`src/rtl/pcie_tx_mwr_packetizer.sv`:
```
// pcie_tx_mwr_packetizer: builds 4DW-header MWr TLPs onto a 256-bit AXI-stream TX interface
module pcie_tx_mwr_packetizer #(
  parameter int DATA_W = 256,
  parameter int KEEP_W = 32
) (
  input  logic              user_clk,
  input  logic              user_reset,
  input  logic [15:0]       cfg_requester_id,
  input  logic              req_valid,
  output logic              req_ready,
  input  logic [63:0]       req_addr,
  input  logic [9:0]        req_len_dw,
  input  logic [7:0]        req_tag,
  input  logic [DATA_W-1:0] wr_data,
  input  logic              wr_valid,
  output logic              wr_ready,
  output logic [DATA_W-1:0] s_axis_tx_tdata,
  output logic [KEEP_W-1:0] s_axis_tx_tkeep,
  output logic              s_axis_tx_tlast,
  output logic              s_axis_tx_tvalid,
  input  logic              s_axis_tx_tready,
  output logic [3:0]        s_axis_tx_tuser
);
  typedef enum logic [1:0] {IDLE, HDR, BODY, TAIL} state_t;
  state_t state;
  logic [63:2] addr_q;
  logic [9:0] len_q;
  logic [7:0] tag_q;
  logic [15:0] rid_q;
  logic [10:0] dw_left, dw_next;
  logic [127:0] hold, hdr;
  logic [DATA_W-1:0] raw, beat;
  logic [KEEP_W-1:0] keep;
  logic [3:0] lanes;
  logic out_free, busy, ld;
  logic unused_addr_bits;
  assign unused_addr_bits = ^req_addr[1:0];
  assign s_axis_tx_tuser = 4'b0000;
  // handshake decode, header assembly and the lane-masked next beat
  always_comb begin
    out_free = !s_axis_tx_tvalid || s_axis_tx_tready;
    busy = state == HDR || state == BODY;
    req_ready = state == IDLE && !user_reset;
    wr_ready = busy && out_free;
    ld = out_free && (busy ? wr_valid : state == TAIL);
    hdr = {addr_q[31:2], 2'b00, addr_q[63:32], rid_q, tag_q, (len_q == 10'd1) ? 4'h0 : 4'hF, 4'hF,
           3'b011, 19'd0, len_q};
    raw = {wr_data[127:0], state == HDR ? hdr : hold};
    lanes = state == HDR ? (dw_left >= 11'd4 ? 4'd8 : dw_left[3:0] + 4'd4) :
            state == BODY ? (dw_left >= 11'd8 ? 4'd8 : dw_left[3:0]) : dw_left[3:0];
    dw_next = state == HDR ? (dw_left >= 11'd4 ? dw_left - 11'd4 : 11'd0) :
              state == BODY ? (dw_left >= 11'd8 ? dw_left - 11'd8 : 11'd0) : 11'd0;
    beat = '0;
    keep = '0;
    for (int i = 0; i < 8; i++) begin
      beat[32*i +: 32] = (4'(i) < lanes) ? raw[32*i +: 32] : 32'd0;
      keep[4*i +: 4] = (4'(i) < lanes) ? 4'hF : 4'h0;
    end
  end
  // request latch, FSM and output register stage
  always_ff @(posedge user_clk or posedge user_reset) begin
    if (user_reset) begin
      state <= IDLE;
      addr_q <= '0;
      len_q <= '0;
      tag_q <= '0;
      rid_q <= '0;
      dw_left <= '0;
      hold <= '0;
      s_axis_tx_tdata <= '0;
      s_axis_tx_tkeep <= '0;
      s_axis_tx_tlast <= 1'b0;
      s_axis_tx_tvalid <= 1'b0;
    end else begin
      if (ld) begin
        s_axis_tx_tdata <= beat;
        s_axis_tx_tkeep <= keep;
        s_axis_tx_tlast <= dw_next == 11'd0;
        s_axis_tx_tvalid <= 1'b1;
        hold <= wr_data[255:128];
        dw_left <= dw_next;
        state <= (dw_next == 11'd0) ? IDLE : (dw_next <= 11'd4) ? TAIL : BODY;
      end else if (s_axis_tx_tready) begin
        s_axis_tx_tvalid <= 1'b0;
      end
      if (state == IDLE && req_valid) begin
        addr_q <= req_addr[63:2];
        len_q <= req_len_dw;
        tag_q <= req_tag;
        rid_q <= cfg_requester_id;
        dw_left <= {req_len_dw == 10'd0, req_len_dw};
        state <= HDR;
      end
    end
  end
endmodule

```
`config.mk`:
```
export PLATFORM = asap7
export DESIGN_NAME = pcie_tx_mwr_packetizer
export DESIGN_NICKNAME = d
export VERILOG_FILES = /design/src/rtl/pcie_tx_mwr_packetizer.sv
export SDC_FILE = /design/constraint.sdc
export NUM_CORES = 1
export LEC_CHECK = 0
export BUFFER_PORTS_ARGS = -buffer_cell BUFx2_ASAP7_75t_R
export CORE_MARGIN = 1
export CORE_UTILIZATION = 49
export CORNER = TC
export DETAILED_ROUTE_END_ITERATION = 7
export GPL_ROUTABILITY_DRIVEN = 0
export GPL_TIMING_DRIVEN = 0
export PLACE_DENSITY = 0.78
export SYNTH_ARGS = -nofsm -noshare
export SYNTH_HDL_FRONTEND = slang
export SYNTH_SLANG_ARGS = --single-unit
export TNS_END_PERCENT = 30
```
`constraint.sdc`:
```
# times in ps, capacitances in fF
create_clock -name user_clk -period 2140 [get_ports user_clk]
set_clock_uncertainty 5 [all_clocks]
set_input_delay 214 -clock user_clk [delete_from_list [all_inputs] [get_ports user_clk]]
set_output_delay 214 -clock user_clk [all_outputs]
set_load 5 [all_outputs]
```
* After elaboration in Yosys (flattened, before gate mapping)
Index checks and enable logic that the tools add are counted.
** Storage, ports and cells
- Flip-flop bits (word level) :: 527
- Bits in latches :: 0
- Bits in writable memories :: 0
- ROM bits :: 0
- Bits of input ports :: 359
- Output and inout bits :: 296
- Memories :: 0
** Operators by class
- $add $sub $neg :: 3
- $mul :: 0
- Divide/modulo/power cells :: 0
- $lt $le $gt $ge :: 11
- Equal/unequal tests :: 4
- Shift operators :: 0
- Multiplexer cells :: 35
- Bitwise gates (word level) :: 0
- Reduce and logical (&&, ||, !) cells :: 13
** Operators by type and width (count)
- two-way mux 32 bit :: 8
- two-way mux 128 bit :: 1
- two-way mux 11 bit :: 6
- two-way mux 4 bit :: 13
- < comparator 3 x 4 -> 1 bit, first input constant :: 4
- >= comparator 11 x 3 -> 1 bit, second input constant :: 1
- >= comparator 11 x 4 -> 1 bit, second input constant :: 1
- <= comparator 11 x 3 -> 1 bit, second input constant :: 1
- zero test 11 bit :: 1
- subtractor 11 x 3 -> 11 bit, second input constant :: 1
- subtractor 11 x 4 -> 11 bit, second input constant :: 1
- equality test 10 x 1 -> 1 bit, second input constant :: 1
- zero test 10 bit :: 1
- < comparator 1 x 4 -> 1 bit, first input constant :: 2
- < comparator 2 x 4 -> 1 bit, first input constant :: 2
- two-way mux 2 bit :: 3
- adder 4 x 3 -> 4 bit, second input constant :: 1
- equality test 2 bit, second input constant :: 2
- logical AND 1 bit :: 4
- two-way mux 1 bit :: 4
- nonzero test 2 bit :: 2
- equality test 2 x 1 -> 1 bit, second input constant :: 1
- zero test 1 bit :: 2
- zero test 2 bit :: 1
- logical OR 1 bit :: 2

* Depth between registers and ports, before layout
Gate-level depths: netlist of the first run.
- Depth in word-level cells :: 9
- Gate-level depth with buffers :: 9

* Worst setup path after synthesis of the first run
No wires, ideal clock.
- Path type :: in2out
- Start point :: input user_reset
- End point :: output req_ready
- Arrival :: 1928.1 ps
- Required time :: 1921.0 ps
- Path slack :: -7.1 ps
- Stages :: 2
- Cell sequence :: INVx1 -> AND3x1
** Between the ends
- Longest elaborated chain between the ends :: 2
** RTL lines
- start: declaration :: RTL line 7 : input logic user_reset,
- zero test 1 bit (no source line)
- logical AND 1 bit :: RTL line 43 : req_ready = state == IDLE && !user_reset;
- end: declaration :: RTL line 10 : output logic req_ready,
Every way passes these cells.

* Worst setup path in the final report of the first run
Ends and elaborated chain as after synthesis.

==> impl_metrics.py, run 1 <==
metrics = {
    "critical_path": {
        "end_kind": "primary output",
        "start_kind": "primary input",
        "path_cells": "BUFx2, INVx8, BUFx24, BUFx24, AND3x1, BUFx2",
        "cp_num_cells": 6,
        "r2r_start": "dw_left[4]",
        "critPathMaxFanout": 92,
        "ff2ff_setup_slack_ps": 1726,
        "crit_buf_inv": 5,
        "worstReg2RegEnd": "s_axis_tx_tdata[37]",
        "cp_data_arrival_time_ps": 418,
        "crit_slowest_cell": "BUFx24",
        "r2r_cells": 8,
        "cp-endpoint": "req_ready",
        "path_delay_family": "buffers and inverters",
        "path_class": "in -> out",
        "cp.required_ps": 1921,
        "cpPeakStageDelay_ps": 42,
        "cp-startpoint": "user_reset",
    },
    "pwr": {
        "ir_drop_mv": 1.53,
        "p_per_area_mw_per_mm2": 3580,
        "finalPower_w": 0.00149,
        "p_leak_nw": 266,
    },
    "die": {
        "fp-row-count": 95,
        "io_pins": 655,
        "fp.dieH_um": 27.8,
        "core_area_um2": 661,
        "fp.dieW_um": 27.8,
        "die_area_um2": 773,
        "start_util_pct": 49.4,
    },
    "sta": {
        "setup_tns_ps": 0,
        "maxSlewHeadroom_pct": 23.0,
        "finalMaxSlewViolations": 0,
        "setup_viol": 0,
        "fmax_mhz": 1570,
        "layout_worst_path_cycle_share_pct": 29.7,
        "worstMarginPinSlew_ps": 247,
        "hold_viol": 0,
        "hold_ws_ps": 48.1,
        "fin_crit_ps": 637,
        "rsz0062_at_grt": "no",
    },
    "hold_path": {
        "min_from": "hold[13]",
        "worstHoldPathType": "reg -> reg",
    },
    "clocking": {
        "cts_sinks": 503,
        "cts_made_buffers": 28,
        "htree_levels": 1,
        "cts_max_path_buffers": 3,
        "cts_setup_buffers": 0,
        "postCtsHoldBufs": 0,
        "cts_resized": 0,
        "cts_tree": "done",
        "clkLatencyLatePin_ps": 106,
        "cts-root-buf": "BUFx8",
        "clkTransAtPathRegs_ps": 18,
    },
    "synthesis": {
        "synthArstFlopShare_pct": 100,
        "yosysMostFrequentCell": "DFFASRHQNx1",
        "netlist.area_leader.share_pct": 58.5,
        "seq_area_frac_synth_pct": 58.5,
        "synth_commonest_cells": "DFFASRHQNx1 (503), NAND2x1 (295), INVx1 (282), OA21x2 (235), BUFx2 (157)",
        "synth_top_area_cell": "DFFASRHQNx1",
        "yosys_warnings": 1,
        "syn_inst": 2000,
        "ys_ff_latch": 503,
        "synthTopCellsByArea": "DFFASRHQNx1 (58%), NAND2x1 (7.9%), OA21x2 (7.4%)",
        "synth_area_um2": 326,
        "synthFlopType": "DFFASRHQNx1",
        "synth.distinct_cells": 43,
        "avgSynthCellArea_um2": 0.163,
    },
    "drt": {
        "route.detailed.wl_per_inst_um": 2.61,
        "detail-route-antenna-nets": 0,
        "drcViolationCount": 0,
        "wirelength_um": 8990,
        "viasPerCell": 7.14,
        "via_count": 24600,
        "dr.pass1.iters": 6,
        "drtIter0Drc": 597,
    },
    "run_status": {
        "status": "complete, no violations",
    },
    "place": {
        "dp_hpwl_um": 7010,
        "dpl-instance-area_um2": 405,
        "io_buffers": 648,
    },
    "final_layout": {
        "seqCellArea_um2": 191,
        "layout-drive-gt1-share_pct": 36.9,
        "layout-area-overhead-vs-synth_pct": 27.6,
        "fin_util_pct": 63.0,
        "fillers": 3226,
        "finalNetCount": 3547,
        "diodes": 0,
        "multi_input_area_um2": 109,
        "fin_area_um2": 416,
    },
    "global_route": {
        "grt_pass1_wl_um": 13200,
        "grt_max_degree": 113,
        "grt_usage_pct": 13.6,
        "grt-ovfl-total": 0,
        "grt_pass1_vias": 22700,
    },
    "job": {
        "maxCapViolations": 0,
    },
}
## worst min path at each step
| stage | endpoint | slack, ps | cells past startpoint |
|---|---|---|---|
| floorplan | s_axis_tx_tkeep[7] | 50 | 1 |
| global placement | s_axis_tx_tdata[64] | 52 | 1 |
| detailed placement | s_axis_tx_tdata[62] | 52 | 1 |
| CTS | s_axis_tx_tdata[28] | 48 | 1 |
| global route | s_axis_tx_tdata[11] | 49 | 1 |
| finish | s_axis_tx_tdata[13] | 48 | 1 |
## stage by stage
stage | setup slack, ps | cells
finish | 1504 | 3448
global route | 1485 | 3448
CTS | 1494 | 3448
detailed placement | 1498 | 3396
global placement | 623 | 3391
floorplan | 821 | 2505
## flip-flops by register name (all words and copies together) (netlist names)
signal	cells
s_axis_tx_tdata	256
tag_q	8
len_q	10
dw_left	11
hold	128
addr_q	62
state	2
s_axis_tx_tvalid	1
s_axis_tx_tlast	1
s_axis_tx_tkeep	8
rid_q	16
## layout make-up
type | instances | share of cell area (%)
tie cells | 507 | 5.33
multi-input cells | 1037 | 26.3
repair buffers | 653 | 11.9
inverters | 282 | 2.99
plain buffers | 176 | 3.27
well taps | 238 | 1.67
clock inverters | 17 | 0.452
flip-flops and latches | 503 | 45.8
clock buffers | 35 | 2.28
## power breakdown
part / total, W / switching, W / internal, W
logic: 0.000725 / 0.000424 / 0.000300
clock network: 0.000200 / 0.000102 / 0.0000977
registers: 0.000567 / 0.0000858 / 0.000481
## layout by cell type (no fill, tap or decap), types with 2 or more instances in the layout
cell type	synthesis	routed
AND4x2	2	2
AO22x2	30	30
AND3x1	75	75
BUFx3	8	8
OAI22x1	98	98
INVx1	282	281
OR4x1	5	5
BUFx2	157	809
TIELOx1	1	4
AO221x1	8	8
BUFx6f	6	6
INVx3	0	3
OR2x2	4	4
AO211x2	2	2
AND4x1	6	6
NAND2x1	295	295
AO21x1	80	80
OA21x2	235	235
BUFx4f	5	5
AO22x1	69	69
BUFx24	0	5
AO32x1	65	65
OA31x2	2	2
AOI211x1	3	3
AOI21x1	3	3
OR4x2	2	2
OAI21x1	7	7
INVx6	0	4
INVx4	0	7
XOR2x2	2	2
DFFASRHQNx1	503	503
INVx5	0	2
BUFx16f	0	26
AND5x1	3	3
BUFx8	0	5
OR3x1	5	5
AND2x2	13	13
TIEHIx1	1	503
XNOR2x2	3	3
NOR2x1	10	10
## cells by family after synthesis
family / after synthesis / synth area share [%]
flip-flops: 503 / 58.5
AND/OR/NAND/NOR: 423 / 11.5
other: 2 / 0.0268
adder cells (fa/ha/maj): 1 / 0.0402
AO/OA/AOI/OAI: 608 / 21.8
buffers and inverters: 458 / 7.95
XOR/XNOR: 5 / 0.246
## routing by layer
metal,global-route usage [%],routed length [um],vias up
M7,0,0,-
M6,0,0,0
M5,5.35,651,0
M4,4.74,1410,482
M3,26.8,4190,2245
M2,30.3,2750,13400
M1,-,-,8514
(Power assumes the default switching activity.)
==> run 2: changes to the inputs <==
--- a/config.mk
+++ b/config.mk
@@ -5,14 +5,15 @@
 export SDC_FILE = /design/constraint.sdc
 export NUM_CORES = 1
 export LEC_CHECK = 0
+export ABC_AREA = 1
 export BUFFER_PORTS_ARGS = -buffer_cell BUFx2_ASAP7_75t_R
 export CORE_MARGIN = 1
-export CORE_UTILIZATION = 49
+export CORE_UTILIZATION = 55
 export CORNER = TC
 export DETAILED_ROUTE_END_ITERATION = 7
 export GPL_ROUTABILITY_DRIVEN = 0
 export GPL_TIMING_DRIVEN = 0
-export PLACE_DENSITY = 0.78
+export PLACE_DENSITY = 0.82
 export SYNTH_ARGS = -nofsm -noshare
 export SYNTH_HDL_FRONTEND = slang
 export SYNTH_SLANG_ARGS = --single-unit
==> constraint.sdc (replaced) <==
# times in ps, capacitances in fF
create_clock -name user_clk -period 640 [get_ports user_clk]
set_clock_uncertainty 5 [all_clocks]
set_input_delay 64 -clock user_clk [delete_from_list [all_inputs] [get_ports user_clk]]
set_output_delay 64 -clock user_clk [all_outputs]
set_load 5 [all_outputs]
==> run 2 against run 1 <==
  * The flow now finishes with violations (max-slew violations)
  * Power grew to 3.6 times the previous value
  * Cell area up 17%
  * Register-to-register slack got worse by 1500 ps
  * First-iteration DRC count up 22%
  * Synthesized cell count increased by 22%
  * Clock power increased to 3.3 times the previous value
  * Final cell count up 30%
  * Global-route usage rose by 3.5 points
  * Wire length grew 21%
  * Worst setup slack worse by 1400 ps
  * Via count increased by 26%
  * Die area down 3.2%
  * Critical endpoint unchanged
==> impl_metrics.py, run 2 <==
metrics = {
    "run_status": {
        "status": "complete, but fails checks",
        "violations": "max-slew violations",
    },
    "place": {
        "dp_hpwl_um": 7580,
        "place_ws_ps": 187,
        "placed_cells": 3837,
        "io_buffers": 648,
    },
    "clocking": {
        "cts_tree": "done",
        "htree_levels": 1,
        "clkTransAtPathRegs_ps": 22,
        "cts_sinks": 503,
        "clkLatencyLatePin_ps": 101,
        "cts_max_path_buffers": 3,
        "cts-root-buf": "BUFx8",
        "cts_setup_buffers": 0,
        "cts_made_buffers": 27,
    },
    "global_route": {
        "grt_pass1_vias": 28400,
        "grt_pass1_wl_um": 16000,
        "grt_usage_pct": 17.1,
        "grt-ovfl-total": 0,
        "grt_max_degree": 122,
    },
    "die": {
        "start_util_pct": 55.6,
        "core_area_um2": 636,
        "fp-row-count": 93,
        "fp.dieH_um": 27.4,
        "die_area_um2": 748,
        "fp.dieW_um": 27.4,
        "io_pins": 655,
    },
    "final_layout": {
        "fillers": 2676,
        "diodes": 0,
        "fin_cells": 4485,
        "multi_input_area_um2": 126,
        "finalNetCount": 4595,
        "layout-drive-gt1-share_pct": 36.2,
        "seqCellArea_um2": 191,
        "layout-area-overhead-vs-synth_pct": 37.6,
        "layout_common_cells": "BUFx2 (1431), DFFASRHQNx1 (503), TIEHIx1 (503), AO21x1 (494), INVx1 (436)",
        "largest_register_ffs": 256,
        "largest-register": "s_axis_tx_tdata",
        "reg.largest.list": "s_axis_tx_tdata x256, hold x128, addr_q x62",
        "layout_commonest_cell": "BUFx2",
    },
    "drt": {
        "m2Wirelength_um": 2980,
        "viasPerCell": 6.90,
        "wl_m3_um": 5390,
        "dr.pass1.iters": 4,
        "drcViolationCount": 0,
        "via_count": 30900,
        "route.detailed.wl_per_inst_um": 2.42,
        "drtIter0Drc": 728,
        "wirelength_um": 10900,
        "m4_length_um": 2020,
        "detail-route-antenna-nets": 0,
    },
    "critical_path": {
        "path_class": "in -> out",
        "cp.required_ps": 571,
        "end_kind": "primary output",
        "critPathMaxFanout": 121,
        "start_kind": "primary input",
        "cp_data_arrival_time_ps": 426,
    },
    "synthesis": {
        "synthFlopType": "DFFASRHQNx1",
        "netlist.area_leader.share_pct": 53.9,
        "synth_commonest_cells": "DFFASRHQNx1 (503), AO21x1 (494), INVx1 (437), OAI21x1 (278), NOR2x1 (191)",
        "seq_area_frac_synth_pct": 53.9,
        "synthTopCellsByArea": "DFFASRHQNx1 (54%), AO21x1 (12%), OAI21x1 (9.2%)",
        "avgSynthCellArea_um2": 0.144,
        "synth.distinct_cells": 30,
        "yosys_warnings": 1,
        "syn_inst": 2447,
        "synth_area_um2": 354,
        "synth_top_area_cell": "DFFASRHQNx1",
        "synthArstFlopShare_pct": 100,
        "ys_ff_latch": 503,
        "yosysMostFrequentCell": "DFFASRHQNx1",
    },
    "sta": {
        "finalMaxSlewViolations": 91,
        "worstMarginPinSlew_ps": 374,
        "fin_crit_ps": 495,
        "setup_viol": 0,
        "worst_slack_ps": 145,
        "maxSlewHeadroom_pct": -17.0,
        "hold_viol": 0,
        "layout_worst_path_cycle_share_pct": 77.3,
        "fmax_mhz": 2020,
        "rsz0062_at_grt": "no",
    },
    "pwr": {
        "p_per_area_mw_per_mm2": 11100,
        "power.internal_w": 0.00301,
        "p_switching_w": 0.00239,
        "p_seq_share_pct": 33.8,
        "p_leak_nw": 329,
        "comb_power_share_pct": 54.2,
        "swShare_pct": 44.2,
        "ir_drop_mv": 4.24,
        "clkPwrFrac_pct": 12.1,
    },
    "hold_path": {
        "worstHoldPathType": "in -> reg",
    },
    "job": {
        "maxCapViolations": 0,
    },
}
## run 2: cell types whose count changed after synthesis, moves of 8 or more
cell	delta
OAI22x1	-98
AND3x1	+98
AO22x2	-30
OAI21x1	+271
INVx1	+155
OA21x2	-228
NAND2x1	-263
AOI21x1	+15
AO32x1	-65
AO21x1	+414
BUFx2	+21
NOR2x1	+181
AO221x1	-8
## run 2: power by group through the flow
stage                     combinational [W]  clock [W]  sequential (W)
after floorplan                     0.00221          0         0.00180
after detailed placement            0.00281          0         0.00183
after global routing                0.00302   0.000675         0.00184
final                               0.00292   0.000651         0.00182
after global placement              0.00278          0         0.00183
after CTS                           0.00288   0.000651         0.00181
## run 2: critical path: stages
cell and delay (ps):
BUFx2 16, BUFx2 18, BUFx2 31, INVx13 26, BUFx24 38, BUFx24 54, AND3x1 50, BUFx2 31
## run 2: path summary, 6_finish.rpt
kind	endpoint	start	slack [ps]	depth (start not counted)
setup / recovery	req_ready	user_reset	145	8
hold / removal	addr_q[42]	req_addr[42]	3	4
setup reg to reg	s_axis_tx_tdata[137]	state[0]	189	12
hold reg to reg	s_axis_tx_tdata[129]	s_axis_tx_tdata[129]	50	1
max in group asynchronous	hold[9]	user_reset	371	6
min in group asynchronous	s_axis_tx_tdata[238]	user_reset	7	4
## run 2: stage by stage
step	cell area (um2)	total power (W)	util (%)	hold WS (ps)	TNS [ps]
after floorplan	376	0.00401	-	49.6	0
after global placement	430	0.00461	67.6	50.8	-199
after detailed placement	432	0.00464	67.9	51.3	0
after CTS	486	0.00534	76.5	0.262	0
after global routing	486	0.00554	76.5	0.144	0
final	486	0.00540	76.5	3.13	0
## run 2: cell type report
class                           count  area share, %
Sequential cell                   503           39.2
Inverter                          439           3.99
Multi-Input combinational cell   1294           25.9
Buffer                            209           3.57
Tap cell                          233           1.40
Tie cell                          507           4.56
Clock buffer                       37           2.02
Timing Repair Buffer             1255           19.1
Clock inverter                      8          0.207
## run 2: logic make-up after synthesis
family          Yosys count  share of synthesized area [%]
compound gates          862                           24.6
buf+inv                 648                           10.4
flops                   503                           53.9
simple gates            424                           10.7
xor+xnor                  8                          0.363
other cells               2                         0.0247
## run 2: repair_timing
item / in CTS / in global routing
hold endpoints to repair: 386 / 2
resized for setup: 0 / 0
hold buffers: 601 / 2
## run 2: layer usage
layer | vias to the layer above | global-route usage, % | part of all wire, %
M3 | 3306 | 36.3 | 50
M5 | 6 | 3.71 | 4.3
M1 | 10900 | - | -
M7 | - | 0 | 0
M4 | 501 | 6.62 | 19
M6 | 0 | 0 | 0.037
M2 | 16200 | 37.1 | 27
==> run 3: changes to the inputs <==
--- a/config.mk
+++ b/config.mk
@@ -8,12 +8,12 @@
 export ABC_AREA = 1
 export BUFFER_PORTS_ARGS = -buffer_cell BUFx2_ASAP7_75t_R
 export CORE_MARGIN = 1
-export CORE_UTILIZATION = 55
+export CORE_UTILIZATION = 50
 export CORNER = TC
 export DETAILED_ROUTE_END_ITERATION = 7
 export GPL_ROUTABILITY_DRIVEN = 0
 export GPL_TIMING_DRIVEN = 0
-export PLACE_DENSITY = 0.82
+export PLACE_DENSITY = 0.79
 export SYNTH_ARGS = -nofsm -noshare
 export SYNTH_HDL_FRONTEND = slang
 export SYNTH_SLANG_ARGS = --single-unit
==> constraint.sdc (replaced) <==
# times in ps, capacitances in fF
create_clock -name user_clk -period 405 [get_ports user_clk]
set_clock_uncertainty 5 [all_clocks]
set_input_delay 40.5 -clock user_clk [delete_from_list [all_inputs] [get_ports user_clk]]
set_output_delay 40.5 -clock user_clk [all_outputs]
set_load 5 [all_outputs]
==> run 3 against run 2 <==
  * Power increased by 71%
  * Final cell count increased by 13%
  * Cell area increased by 9.2%
  * Wire length increased by 21%
  * The flow finishes with violations (negative hold slack, max-slew violations)
  * Largest power group unchanged
  * Clock-buffer cell count increased by 4
  * Critical path depth increased by 4
==> impl_metrics.py, run 3 (same netlist as run 2, synthesis figures left out) <==
metrics = {
    "run_status": {
        "status": "complete, but fails checks",
        "violations": "negative hold slack, max-slew violations",
    },
    "drt": {
        "route.detailed.wl_per_inst_um": 2.60,
        "drtIter0Drc": 764,
        "viasPerCell": 7.00,
        "via_count": 35500,
        "detail-route-antenna-nets": 0,
        "wirelength_um": 13200,
        "dr.pass1.iters": 4,
        "drcViolationCount": 0,
    },
    "die": {
        "fp.dieW_um": 28.6,
        "core_area_um2": 702,
        "start_util_pct": 50.4,
        "fp-row-count": 98,
        "io_pins": 655,
        "die_area_um2": 817,
        "fp.dieH_um": 28.6,
    },
    "critical_path": {
        "path_cells": "BUFx3, NAND2x1, NOR2x1, AND2x4, AOI21x1, NOR2x2, NAND2x2, AND2x2, BUFx6f, BUFx2, AO22x1, BUFx2",
        "end_kind": "flip-flop",
        "cp_data_arrival_time_ps": 477,
        "path_delay_family": "simple AND/OR/NAND/NOR gates",
        "crit_slowest_cell": "DFFASRHQNx1",
        "crit_buf_inv": 4,
        "cpPeakStageDelay_ps": 57,
        "start_kind": "flip-flop",
        "ff2ff_setup_slack_ps": 3,
        "path_class": "reg -> reg",
        "crit_top_cell": "BUFx2",
        "critPathMaxFanout": 10,
        "cp.required_ps": 480,
    },
    "global_route": {
        "grt_usage_pct": 16.4,
        "grtUsagem2_pct": 35.0,
        "grt_max_degree": 153,
        "gr-usage-m4_pct": 5.84,
        "m3_usage_pct": 35.2,
        "grt-ovfl-total": 0,
        "grt_pass1_wl_um": 16900,
        "grt-busiest-layer": "M3",
        "grt_pass1_vias": 29600,
    },
    "sta": {
        "hold_ws_ps": -3.20,
        "maxSlewHeadroom_pct": -45.8,
        "fmax_mhz": 2490,
        "fin_crit_ps": 402,
        "worstMarginPinSlew_ps": 467,
        "setup_viol": 0,
        "finalMaxSlewViolations": 106,
        "hold_viol": 5,
        "layout_worst_path_cycle_share_pct": 99.3,
    },
    "final_layout": {
        "largest_register_ffs": 256,
        "finalNetCount": 5164,
        "reg.largest.list": "s_axis_tx_tdata x256, hold x128, addr_q x62",
        "layout_common_cells": "BUFx2 (1975), DFFASRHQNx1 (503), TIEHIx1 (503), AO21x1 (494), INVx1 (435)",
        "layout_commonest_cell": "BUFx2",
        "layout-area-overhead-vs-synth_pct": 50.2,
        "fillers": 2607,
        "layout-drive-gt1-share_pct": 43.9,
        "fin_util_pct": 75.7,
        "diodes": 0,
        "largest-register": "s_axis_tx_tdata",
        "fin_cells": 5073,
    },
    "clocking": {
        "clkTransAtPathRegs_ps": 25,
        "cts_max_path_buffers": 3,
        "cts-root-buf": "BUFx8",
        "htree_levels": 1,
        "cts_made_buffers": 28,
        "clkLatencyLatePin_ps": 104,
        "cts_tree": "done",
        "cts_sinks": 503,
    },
    "pwr": {
        "p_leak_nw": 379,
        "ir_drop_mv": 9.65,
        "p_per_area_mw_per_mm2": 17400,
    },
    "job": {
        "maxCapViolations": 0,
    },
    "place": {
        "io_buffers": 648,
        "placed_cells": 3849,
        "dp_hpwl_um": 7680,
    },
    "hold_path": {
        "worstHoldPathType": "in -> reg",
    },
}
==> run 3: changes by cell type in the layout (fill, tap and decap cells not counted), sizes merged <==
cell     before   now
INV         446   448
CKINVDC       1     2
BUF        1501  2073
==> run 3: final cells by class <==
type | count | area [um2] | share of cell area, %
tie cells | 507 | 22.2 | 4.18
clock buffers | 41 | 11.1 | 2.08
well taps | 246 | 7.17 | 1.35
plain buffers | 207 | 17.8 | 3.36
flip-flops and latches | 503 | 191 | 35.9
multi-input cells | 1294 | 126 | 23.8
repair buffers | 1825 | 135 | 25.4
clock inverters | 11 | 1.15 | 0.217
inverters | 439 | 19.7 | 3.71
==> run 3: path summary, 6_finish.rpt <==
check | cells past startpoint | startpoint | to
setup / recovery | 12 | dw_left[7] | s_axis_tx_tdata[236]
hold / removal | 5 | wr_data[100] | s_axis_tx_tdata[228]
setup reg to reg | 12 | dw_left[7] | s_axis_tx_tdata[236]
hold reg to reg | 1 | s_axis_tx_tdata[218] | s_axis_tx_tdata[218]
max in group asynchronous | 8 | user_reset | addr_q[56]
min in group asynchronous | 6 | user_reset | s_axis_tx_tdata[152]
==> run 3: per-layer routing <==
| metal | wire, um | part of all wire [%] | up-vias |
|---|---|---|---|
| M1 | - | - | 12000 |
| M2 | 3480 | 26 | 18400 |
| M3 | 6730 | 51 | 4323 |
| M4 | 2260 | 17 | 688 |
| M5 | 701 | 5.3 | 24 |
| M6 | 10 | 0.076 | 6 |
| M7 | 0 | 0 | - |
==> run 3: report_power, final <==
group,internal (W),switching [W]
clock network,0.000586,0.000544
logic,0.00216,0.00305
registers,0.00243,0.000467
total,0.00518,0.00407
==> run 3: worst min-delay path, cell delays in order <==
cell and delay (ps):
BUFx2 15, BUFx2 17, BUFx2 17, AO22x1 19, BUFx2 18
==> run 3: per-stage QoR <==
stage | setup TNS (ps) | cell area (um2) | setup WS, ps | hold WS [ps] | power [W]
after floorplan | 0 | 376 | 12.4 | 35.7 | 0.00633
after global placement | -6839 | 430 | -87.0 | 50.9 | 0.00729
after detailed placement | -7026 | 432 | -68.2 | 51.3 | 0.00734
after CTS | -7.44 | 502 | -2.02 | -39.8 | 0.00889
after global routing | -30.3 | 531 | -5.38 | -2.12 | 0.00944
final | 0 | 531 | 2.72 | -3.20 | 0.00924
==> run 3: repair_timing <==
item,in CTS,in global routing
pin swaps,0,4
cloned,0,1
hold buffers,783,376
endpoints found under the setup margin,268,118
resized for setup,21,13
setup buffers,5,8
endpoints found under the hold margin,499,189
